===== src/rtl/serial_to_parallel_rx.sv =====
// Bit-serial receiver: gathers an LSB-first bit stream into WIDTH-bit words.
// A one-word holding register decouples the shifter from the consumer.
module serial_to_parallel_rx #(
  parameter int WIDTH = 8,
  parameter int CNT_W = $clog2(WIDTH + 1)
) (
  input  logic             clk,
  input  logic             rst_n,
  input  logic             inBit,
  input  logic             inValid,
  output logic             inReady,
  output logic [WIDTH-1:0] outWord,
  output logic             outValid,
  input  logic             outReady,
  output logic [CNT_W-1:0] outCount
);

  typedef enum logic {
    FILL = 1'b0,
    FULL = 1'b1
  } state_t;

  localparam logic [CNT_W-1:0] LastCnt = CNT_W'(WIDTH - 1);
  localparam logic [CNT_W-1:0] FullCnt = CNT_W'(WIDTH);
  localparam logic [CNT_W-1:0] OneCnt  = CNT_W'(1);

  state_t           state;
  state_t           stateNxt;
  logic [WIDTH-1:0] shiftReg;
  logic [WIDTH-1:0] shiftNxt;
  logic [WIDTH-1:0] wordNxt;
  logic             validNxt;
  logic [CNT_W-1:0] cntNxt;
  logic             accept;
  logic             holdFree;

  // Ready depends on state alone so no combinational path reaches it.
  assign inReady  = (state == FILL);
  assign accept   = inValid && inReady;
  // Holding register can take a word if empty or emptied this edge.
  assign holdFree = !outValid || outReady;

  // Next-state, shifter and holding-register update.
  always_comb begin
    stateNxt = state;
    shiftNxt = shiftReg;
    cntNxt   = outCount;
    wordNxt  = outWord;
    validNxt = outValid && !outReady;
    unique case (state)
      FILL: begin
        if (accept) begin
          shiftNxt = shiftReg | (WIDTH'(inBit) << outCount);
          if (outCount == LastCnt) begin
            if (holdFree) begin
              wordNxt  = shiftNxt;
              validNxt = 1'b1;
              shiftNxt = '0;
              cntNxt   = '0;
            end else begin
              cntNxt   = FullCnt;
              stateNxt = FULL;
            end
          end else begin
            cntNxt = outCount + OneCnt;
          end
        end
      end
      FULL: begin
        if (holdFree) begin
          wordNxt  = shiftReg;
          validNxt = 1'b1;
          shiftNxt = '0;
          cntNxt   = '0;
          stateNxt = FILL;
        end
      end
      default: stateNxt = FILL;
    endcase
  end

  // State registers; reset discards any partial word.
  always_ff @(posedge clk) begin
    if (!rst_n) begin
      state    <= FILL;
      shiftReg <= '0;
      outCount <= '0;
      outWord  <= '0;
      outValid <= 1'b0;
    end else begin
      state    <= stateNxt;
      shiftReg <= shiftNxt;
      outCount <= cntNxt;
      outWord  <= wordNxt;
      outValid <= validNxt;
    end
  end

endmodule

===== config.mk =====
export PLATFORM = ihp-sg13g2
export DESIGN_NAME = serial_to_parallel_rx
export DESIGN_NICKNAME = d
export VERILOG_FILES = /design/src/rtl/serial_to_parallel_rx.sv
export SDC_FILE = /design/constraint.sdc
export NUM_CORES = 1
export LEC_CHECK = 0
export BUFFER_PORTS_ARGS = -buffer_cell sg13g2_buf_2
export CORE_MARGIN = 17
export CORE_UTILIZATION = 50
export DETAILED_ROUTE_END_ITERATION = 10
export PLACE_DENSITY = 0.76
export SLEW_MARGIN = 20
export SYNTH_ARGS = -nofsm -noshare
export SYNTH_HDL_FRONTEND = slang
export SYNTH_SLANG_ARGS = --single-unit

===== constraint.sdc =====
create_clock -name clk -period 1 [get_ports clk]
set_input_delay 0.2 -clock clk [delete_from_list [all_inputs] [get_ports clk]]
set_output_delay 0.2 -clock clk [all_outputs]
set_load 0.05 [all_outputs]

==> results.cfg, run 1 <==
[outcome]
status = finished clean

[grt]
grt_start_max_net_pins = 9
grt_pass1_wl_um = 5820
overflow = 0
grt_pass1_vias = 960
groute.usage.overall = 0.0563
antenna_found_initial = 0

[placed_design]
io_buffer_count = 18
gp_congestion = 0.436
dp_hpwl_um = 2690

[final_layout]
areaGrowthSynthToFinish_pct = 21.1
antennaDiodeCount = 0
fin_nets = 175
multiInputGateArea_um2 = 807
regArea_um2 = 1090
filler_cell_count = 195
drive_above_1_share = 0.257

[routing]
dr_wl_metal3_um = 1470
drt_wl_total_um = 3530
drtIter0Drc = 78
ant_nets = 0
vias_per_cell = 5.74
detail_route.wl_per_cell_um = 20.6
drc = 0
dr_wl_metal4_um = 112
wl_metal2_um = 1920
dr_total_vias = 982
dr.pass1.iters = 4

[sta]
fin_crit_ns = 0.976
finalSetupTns_ns = 0
worst_pin_slew_ns = 0.168
drv_fanout = 0
hold_viol = 0
fmax_mhz = 1020
skew_ns = 0.0154
rsz0062_at_grt = true
slew_headroom = 0.933
report.final.slew_viol_count = 0
setup_viol = 0
timing.hold.ws_ns = 0.159
fin_crit_sh = 0.976

[setup_path]
r2r_start = outCount[1]$_SDFFE_PN0P_
reg2regPathDepth = 5
r2r-end = outWord[6]$_SDFFE_PN0P_
reg2reg_slack_ns = 0.02
startpoint_type = flip-flop
crit_path_start = outCount[1]$_SDFFE_PN0P_
crit_path_max_fanout = 8
required_ns = 1.08
critPathKind = reg -> reg
end_kind = flip-flop
arrival_ns = 1.06

[floorplanning]
nWellTaps = 0
die-area_um2 = 9600
num_io_pins = 19
die_width_um = 98.0
rows = 16
die_h_um = 98.0
core_area_um2 = 3830
start_util = 0.534

[cts]
insertion_delay_ns = 0.21
clock_path_buffers = 2
path_clk_slew_ns = 0.08
cts_tree = done
cts_made_buffers = 5
cts_root_buf = buf_2
cts_sinks = 22
htree_levels = 2

[power]
power_mw = 1.61
p_leak_nw = 96.6
p_per_area_nw_per_um2 = 648
ir_worst_vdd_mv = 3.65

[logic_synthesis]
synth_cell_types = 26
syn_area_um2 = 2050
yosys_warnings = 1
syn_inst = 113
yosysSeqAreaShare = 0.527
ys_ff_latch = 22
avgSynthCellArea_um2 = 18.1

[worst_hold_path]
holdPathEnd = state$_SDFF_PN0_
hold_class = in -> reg
hp-start = rst_n
whs_path_depth = 2

[flow_run]
max_cap_viol_count = 0
==> flip-flops by register name, summed over array words and instances, names as in the netlist <==
register and cells:
shiftReg 8, outValid 1, outCount 4, state 1
outWord 8
==> kinds of logic (layout without fill, tap and decap cells) <==
logic type	count (synthesis)	after routing	synth area share
simple gates	43	43	0.212
compound gates	35	35	0.181
flops	22	22	0.527
buf+inv	12	49	0.0771
other cells	1	22	0.00355
==> area by class of cell <==
class / count / share of cell area
Clock buffer: 6 / 0.0212
Clock inverter: 2 / 0.00439
Inverter: 5 / 0.0117
Multi-Input combinational cell: 78 / 0.326
Sequential cell: 22 / 0.439
Tie cell: 22 / 0.0644
Timing Repair Buffer: 36 / 0.134
==> stage by stage <==
stage,cells,cell area [µm²],worst slack (ns),util
3_3_place_gp,158,2370,0.0230,0.617
6_report,171,2480,0.0241,0.647
2_1_floorplan,134,2210,0.00836,-
3_5_place_dp,158,2370,0.00706,0.617
5_1_grt,171,2480,-0.0432,0.647
4_1_cts,168,2450,0.00681,0.638
==> cell usage in the layout (no fill, tap or decap) <==
master    count
buf_2        23
tiehi        22
a21oi_1      20
dfrbpq_1     17
buf_1        15
nor2_2        9
a221oi_1      8
nor3_1        8
inv_1         6
dfrbpq_2      5
and3_1        4
nor2b_1       4
o21ai_1       4
nor2_1        3
buf_4         3
nand3_1       2
nand3b_1      2
and4_1        2
a21o_1        2
and2_1        2
nand2_1       2
inv_2         1
nand2b_1      1
nor2b_2       1
nand2_2       1
or2_1         1
nand4_1       1
a22oi_1       1
buf_8         1
==> cell usage after synthesis <==
| library cell | count | area (µm²) |
|---|---|---|
| nor2b_2 | 1 | 12.7 |
| nand3_1 | 2 | 18.1 |
| and2_1 | 2 | 18.1 |
| inv_1 | 5 | 27.2 |
| buf_8 | 4 | 94.3 |
| nand2b_1 | 1 | 9.07 |
| buf_4 | 2 | 29.0 |
| nor2_2 | 8 | 87.1 |
| dfrbpq_1 | 22 | 1080 |
| nor2_1 | 4 | 29.0 |
| buf_1 | 1 | 7.26 |
| and3_1 | 4 | 50.8 |
| or2_1 | 1 | 9.07 |
| a21oi_1 | 20 | 181 |
| nand4_1 | 1 | 10.9 |
| a221oi_1 | 8 | 116 |
| a21o_1 | 2 | 25.4 |
| nand3b_1 | 2 | 25.4 |
| nor3_1 | 8 | 72.6 |
| and4_1 | 2 | 29.0 |
| o21ai_1 | 4 | 36.3 |
| tiehi | 1 | 7.26 |
| nand2_2 | 1 | 10.9 |
| nor2b_1 | 4 | 36.3 |
| nand2_1 | 2 | 14.5 |
| a22oi_1 | 1 | 10.8 |
==> per-layer routing <==
layer   vias up  share of wire  global-route usage
Metal2      436           0.54               0.153
Metal3       27           0.42              0.0812
Metal1      517              -                   -
Metal4        2          0.032            0.000522
Metal5        -         0.0062                   0
==> critical path, stage by stage, from the launching register on <==
cell	delay, ns
dfrbpq_2	0.21
and3_1	0.14
nand3_1	0.12
buf_4	0.12
a221oi_1	0.18
nor3_1	0.07
==> report_power, final <==
| part | switching (mW) | internal [mW] |
|---|---|---|
| Combinational | 0.0587 | 0.0271 |
| Clock | 0.208 | 0.118 |
| Sequential | 0.00348 | 1.19 |
==> how the worst max path moves through the flow <==
stage / endpoint / cells after the start
5_1_grt: outWord[6]$_SDFFE_PN0P_ / 5
2_1_floorplan: outWord[6]$_SDFFE_PN0P_ / 6
6_report: outWord[6]$_SDFFE_PN0P_ / 5
3_5_place_dp: outWord[2]$_SDFFE_PN0P_ / 6
3_3_place_gp: outWord[6]$_SDFFE_PN0P_ / 6
4_1_cts: outWord[6]$_SDFFE_PN0P_ / 5
==> timing repair <==
item / CTS / global route
setup buffers: 2 / 3
resized for setup: 1 / 3
endpoints found under the setup margin: 2 / 9
hold buffers: 0 / 0
pin swaps: 0 / 3
gates cloned: 0 / 0
Note: power is estimated with default switching activity, not from simulation.
==> run 2, diff against run 1 <==
- CELL_PAD_IN_SITES_DETAIL_PLACEMENT: unset -> 2
- CELL_PAD_IN_SITES_GLOBAL_PLACEMENT: unset -> 2
- CORE_UTILIZATION: 50 -> 34
- PLACE_DENSITY: 0.76 -> unset
- PLACE_DENSITY_LB_ADDON: unset -> 0.1
==> run 2 against run 1 <==
Clock skew fell by 0.0085 ns. Sequential power barely moved. Via count fell by 5.2%. Wire length rose by 15%. Cell area rose by 2.9%. Sequential cell count did not move. Worst hold slack improved by 0.018 ns.
==> results.cfg, run 2 (same netlist as run 1, synthesis figures left out) <==
[cts]
cts_root_buf = buf_4
htree_levels = 2
cts_tree = done
cts_made_buffers = 5
cts_sinks = 22
path_clk_slew_ns = 0.05
insertion_delay_ns = 0.20
clock_path_buffers = 2

[sta]
worst_pin_slew_ns = 0.205
timing.hold.ws_ns = 0.177
fin_crit_sh = 1.00
hold_viol = 0
fmax_mhz = 1000
setup_viol = 0
drv_fanout = 0
fin_crit_ns = 1.00
slew_headroom = 0.918
rsz0062_at_grt = true
skew_ns = 0.00691
report.final.slew_viol_count = 0

[grt]
gr-usage-metal4 = 0
grt_busiest_layer = Metal2
grt_pass1_vias = 1038
groute.usage.overall = 0.0492
use_metal3 = 0.0789
grt_use_metal2 = 0.123
grt_pass1_wl_um = 6620
antenna_found_initial = 0
overflow = 0
grt_start_max_net_pins = 9

[flow_run]
max_cap_viol_count = 0

[setup_path]
end_kind = flip-flop
r2r_start = outCount[2]$_SDFFE_PN0P_
arrival_ns = 1.08
r2r-end = outWord[0]$_SDFFE_PN0P_
crit_path_start = outCount[2]$_SDFFE_PN0P_
required_ns = 1.08
startpoint_type = flip-flop
critPathKind = reg -> reg
reg2reg_slack_ns = 0.0004
crit_end = outWord[0]$_SDFFE_PN0P_
reg2regPathDepth = 6
crit_path_max_fanout = 7

[final_layout]
antennaDiodeCount = 0
final_cells = 175
drive_above_1_share = 0.280
final_cell_mix = 22 x tiehi, 21 x buf_2, 20 x a21oi_1, 17 x dfrbpq_1, 15 x buf_1
fin_nets = 179
areaGrowthSynthToFinish_pct = 24.6
top_regs = outWord x8, shiftReg x8, outCount x4
layout_commonest_cell = tiehi

[routing]
drt_wl_total_um = 4060
ant_nets = 0
dr.pass1.iters = 5
dr_total_vias = 931
drc = 0
drtIter0Drc = 51
detail_route.wl_per_cell_um = 23.2
vias_per_cell = 5.32

[power]
p_per_area_nw_per_um2 = 672
p_leak_nw = 210
ir_worst_vdd_mv = 7.30

[placed_design]
io_buffer_count = 18
dp.cells = 160
gp_congestion = 0.465
dp_hpwl_um = 3190

[floorplanning]
num_io_pins = 19
rows = 20
die_h_um = 112
start_util = 0.350
die_width_um = 112
die-area_um2 = 12500
core_area_um2 = 5840
nWellTaps = 0

[outcome]
status = finished clean

[worst_hold_path]
hold_class = in -> reg
[run 2: cell count changes in the layout (fill, tap and decap cells not counted), sizes merged]
cell	before	now
buf	42	46
[run 2: cell type report]
cell class | count | area [µm²]
clock buffer | 6 | 79.8
clock inverter | 2 | 10.9
fill | 407 | 3290
inverter | 5 | 27.2
multi-input combinational | 78 | 804
sequential | 22 | 1090
tie | 22 | 160
timing repair buffer | 40 | 383
[run 2: worst min path at each step]
stage	start	cells after the start	endpoint	slack (ns)
final	rst_n	3	outValid$_SDFF_PN0_	0.18
after global routing	rst_n	3	outValid$_SDFF_PN0_	0.18
after CTS	rst_n	3	outValid$_SDFF_PN0_	0.17
after detailed placement	shiftReg[5]$_SDFFE_PN0P_	2	shiftReg[5]$_SDFFE_PN0P_	0.29
after global placement	outWord[2]$_SDFFE_PN0P_	2	outWord[2]$_SDFFE_PN0P_	0.28
after floorplan	shiftReg[0]$_SDFFE_PN0P_	2	shiftReg[0]$_SDFFE_PN0P_	0.27
[run 2: power breakdown]
part           internal, mW  switching [mW]
Combinational        0.0314          0.0601
Clock                 0.202           0.216
Sequential             1.20         0.00373
[run 2: per-stage QoR]
step	TNS, ns	power [mW]	util	worst slack, ns	instance area (µm²)
floorplan	0	1.28	-	0.00836	2210
global placement	-0.0105	1.31	0.409	-0.00799	2390
detailed placement	-0.0739	1.31	0.409	-0.0305	2390
CTS	0	1.72	0.425	0.0117	2480
global route	-0.177	1.78	0.437	-0.0476	2550
finish	0	1.71	0.437	0.000422	2550
[run 2: critical path, stage by stage (launching register included)]
cell	delay, ns
dfrbpq_2	0.19
nor2b_2	0.13
nand3_1	0.13
buf_4	0.12
buf_1	0.08
a221oi_1	0.16
nor3_1	0.06
[run 2: repair_timing]
item / in CTS / in global routing
setup buffers: 0 / 7
hold buffers: 0 / 0
gates resized for setup: 1 / 7
pin swaps: 0 / 4
setup endpoints to repair: 1 / 10
[run 2: per-layer routing]
layer,wire length [µm],part of all wire
Metal5,0,0
Metal4,19,0.0047
Metal3,1800,0.44
Metal2,2240,0.55
==> run 3, diff against run 2 <==
- CORE_ASPECT_RATIO: unset -> 1.4
==> run 3 against run 2 <==
Final cell count shrank 1.7%. Sequential power is essentially flat. Wire length grew 1.0%. Worst hold slack gained 0.0043 ns. Clock skew shrank 0.0011 ns. Via count grew 1.1%.
==> results.cfg, run 3 (same netlist as run 1, synthesis figures left out) <==
[power]
ir_worst_vdd_mv = 8.41
p_per_area_nw_per_um2 = 671
switchingPower_uw = 270
power_mw = 1.70
internal-power_mw = 1.43
p_clk_frac = 0.240
netSwitchingFraction = 0.159
combPwrFrac = 0.051
p_leak_nw = 198
power_frac_seq = 0.708

[grt]
groute.usage.overall = 0.0505
grt_busiest_layer = Metal2
use_metal3 = 0.0731
overflow = 0
grt_start_max_net_pins = 9
gr-usage-metal4 = 0
grt_pass1_vias = 1075
grt_pass1_wl_um = 6800
antenna_found_initial = 0
grt_use_metal2 = 0.135

[floorplanning]
rows = 23
nWellTaps = 0
die_h_um = 126
core_area_um2 = 5680
die-area_um2 = 12500
num_io_pins = 19
start_util = 0.361
die_width_um = 99.6

[setup_path]
worstPathCellList = and3_2 -> nand3_1 -> buf_4 -> a221oi_1 -> nor3_1
crit_path_max_fanout = 8
critPathKind = reg -> reg
end_kind = flip-flop
path_buf_inv = 1
startpoint_type = flip-flop
required_ns = 1.07
crit_path_top_delay_cell = dfrbpq_2
slowest_delay_ns = 0.19
critPathTopFamily = simple AND/OR/NAND/NOR gates
arrival_ns = 1.06

[sta]
slew_headroom = 0.915
report.final.slew_viol_count = 0
drv_fanout = 0
rsz0062_at_grt = true
worst_pin_slew_ns = 0.212
fin_crit_sh = 0.985
skew_ns = 0.00577
fin_crit_ns = 0.985
hold_viol = 0
setup_viol = 0
fin_ws_ns = 0.0154
fmax_mhz = 1020

[placed_design]
place_ws_ns = -0.0370
gp_congestion = 0.455
io_buffer_count = 18
dp_hpwl_um = 3250

[cts]
cts_hold_buf = 0
cts_sinks = 22
cts_root_buf = buf_4
htree_levels = 2
insertion_delay_ns = 0.19
cts_made_buffers = 5
cts_tree = done
clock_path_buffers = 2
path_clk_slew_ns = 0.05

[final_layout]
final_cell_mix = 22 x tiehi, 20 x a21oi_1, 19 x buf_2, 17 x dfrbpq_1, 13 x buf_1
fin_nets = 176
layout_commonest_cell = tiehi
drive_above_1_share = 0.279
top_regs = outWord x8, shiftReg x8, outCount x4
areaGrowthSynthToFinish_pct = 23.8
antennaDiodeCount = 0

[routing]
dr.pass1.iters = 4
drtIter0Drc = 21
vias_per_cell = 5.47
detail_route.wl_per_cell_um = 23.8
dr_total_vias = 941
drc = 0
drt_wl_total_um = 4100
ant_nets = 0

[flow_run]
max_cap_viol_count = 0

[outcome]
status = finished clean

[worst_hold_path]
hold_class = in -> reg
## run 3: cell types whose count changed in the layout (fill, tap and decap cells not counted), sizes merged
cell / previous run / this run
buf: 46 / 43
## run 3: area by class of cell
class	count	area, µm²
fill	397	3140
clock buffer	6	79.8
tie	22	160
inverter	5	27.2
sequential	22	1090
multi-input combinational	78	806
timing repair buffer	37	365
clock inverter	2	10.9
## run 3: repair_timing
| item | CTS | global route |
|---|---|---|
| setup endpoints to repair | 1 | 11 |
| resized for setup | 1 | 6 |
| pin swaps | 0 | 4 |
| setup buffers | 0 | 4 |
## run 3: per-stage QoR
step | hold WS [ns] | TNS, ns | instances | instance area (µm²) | utilization
2_1_floorplan | 0.275 | 0 | 134 | 2210 | -
3_3_place_gp | 0.284 | -0.00287 | 160 | 2390 | 0.421
3_5_place_dp | 0.291 | -0.181 | 160 | 2390 | 0.421
4_1_cts | 0.173 | 0 | 168 | 2480 | 0.437
5_1_grt | 0.168 | -0.162 | 172 | 2530 | 0.447
6_report | 0.182 | 0 | 172 | 2530 | 0.447
## run 3: path summary, 6_finish.rpt
path / from / end / slack [ns] / cells past startpoint
setup / recovery: outCount[1]$_SDFFE_PN0P_ / outWord[7]$_SDFFE_PN0P_ / 0.02 / 5
hold / removal: rst_n / state$_SDFF_PN0_ / 0.18 / 2
setup reg to reg: outCount[1]$_SDFFE_PN0P_ / outWord[7]$_SDFFE_PN0P_ / 0.02 / 5
hold reg to reg: outWord[5]$_SDFFE_PN0P_ / outWord[5]$_SDFFE_PN0P_ / 0.30 / 2
## run 3: power by group through the flow
stage | combinational (mW) | clock (mW) | sequential [mW]
after floorplan | 0.0472 | 0 | 1.23
after global placement | 0.0811 | 0 | 1.22
after detailed placement | 0.0834 | 0 | 1.22
after CTS | 0.0836 | 0.428 | 1.21
after global routing | 0.0989 | 0.460 | 1.20
final | 0.0871 | 0.409 | 1.21
## run 3: worst register-to-register path, stage delays in order (launching register included)
cell and delay [ns]:
dfrbpq_2 0.19, and3_2 0.16, nand3_1 0.13, buf_4 0.13
a221oi_1 0.17, nor3_1 0.07
## run 3: routing by layer
| layer | up-vias | wire length, µm | part of all wire |
|---|---|---|---|
| Metal1 | 523 | - | - |
| Metal2 | 416 | 2450 | 0.60 |
| Metal3 | 2 | 1630 | 0.40 |
| Metal4 | 0 | 12 | 0.0029 |
| Metal5 | - | 0 | 0 |
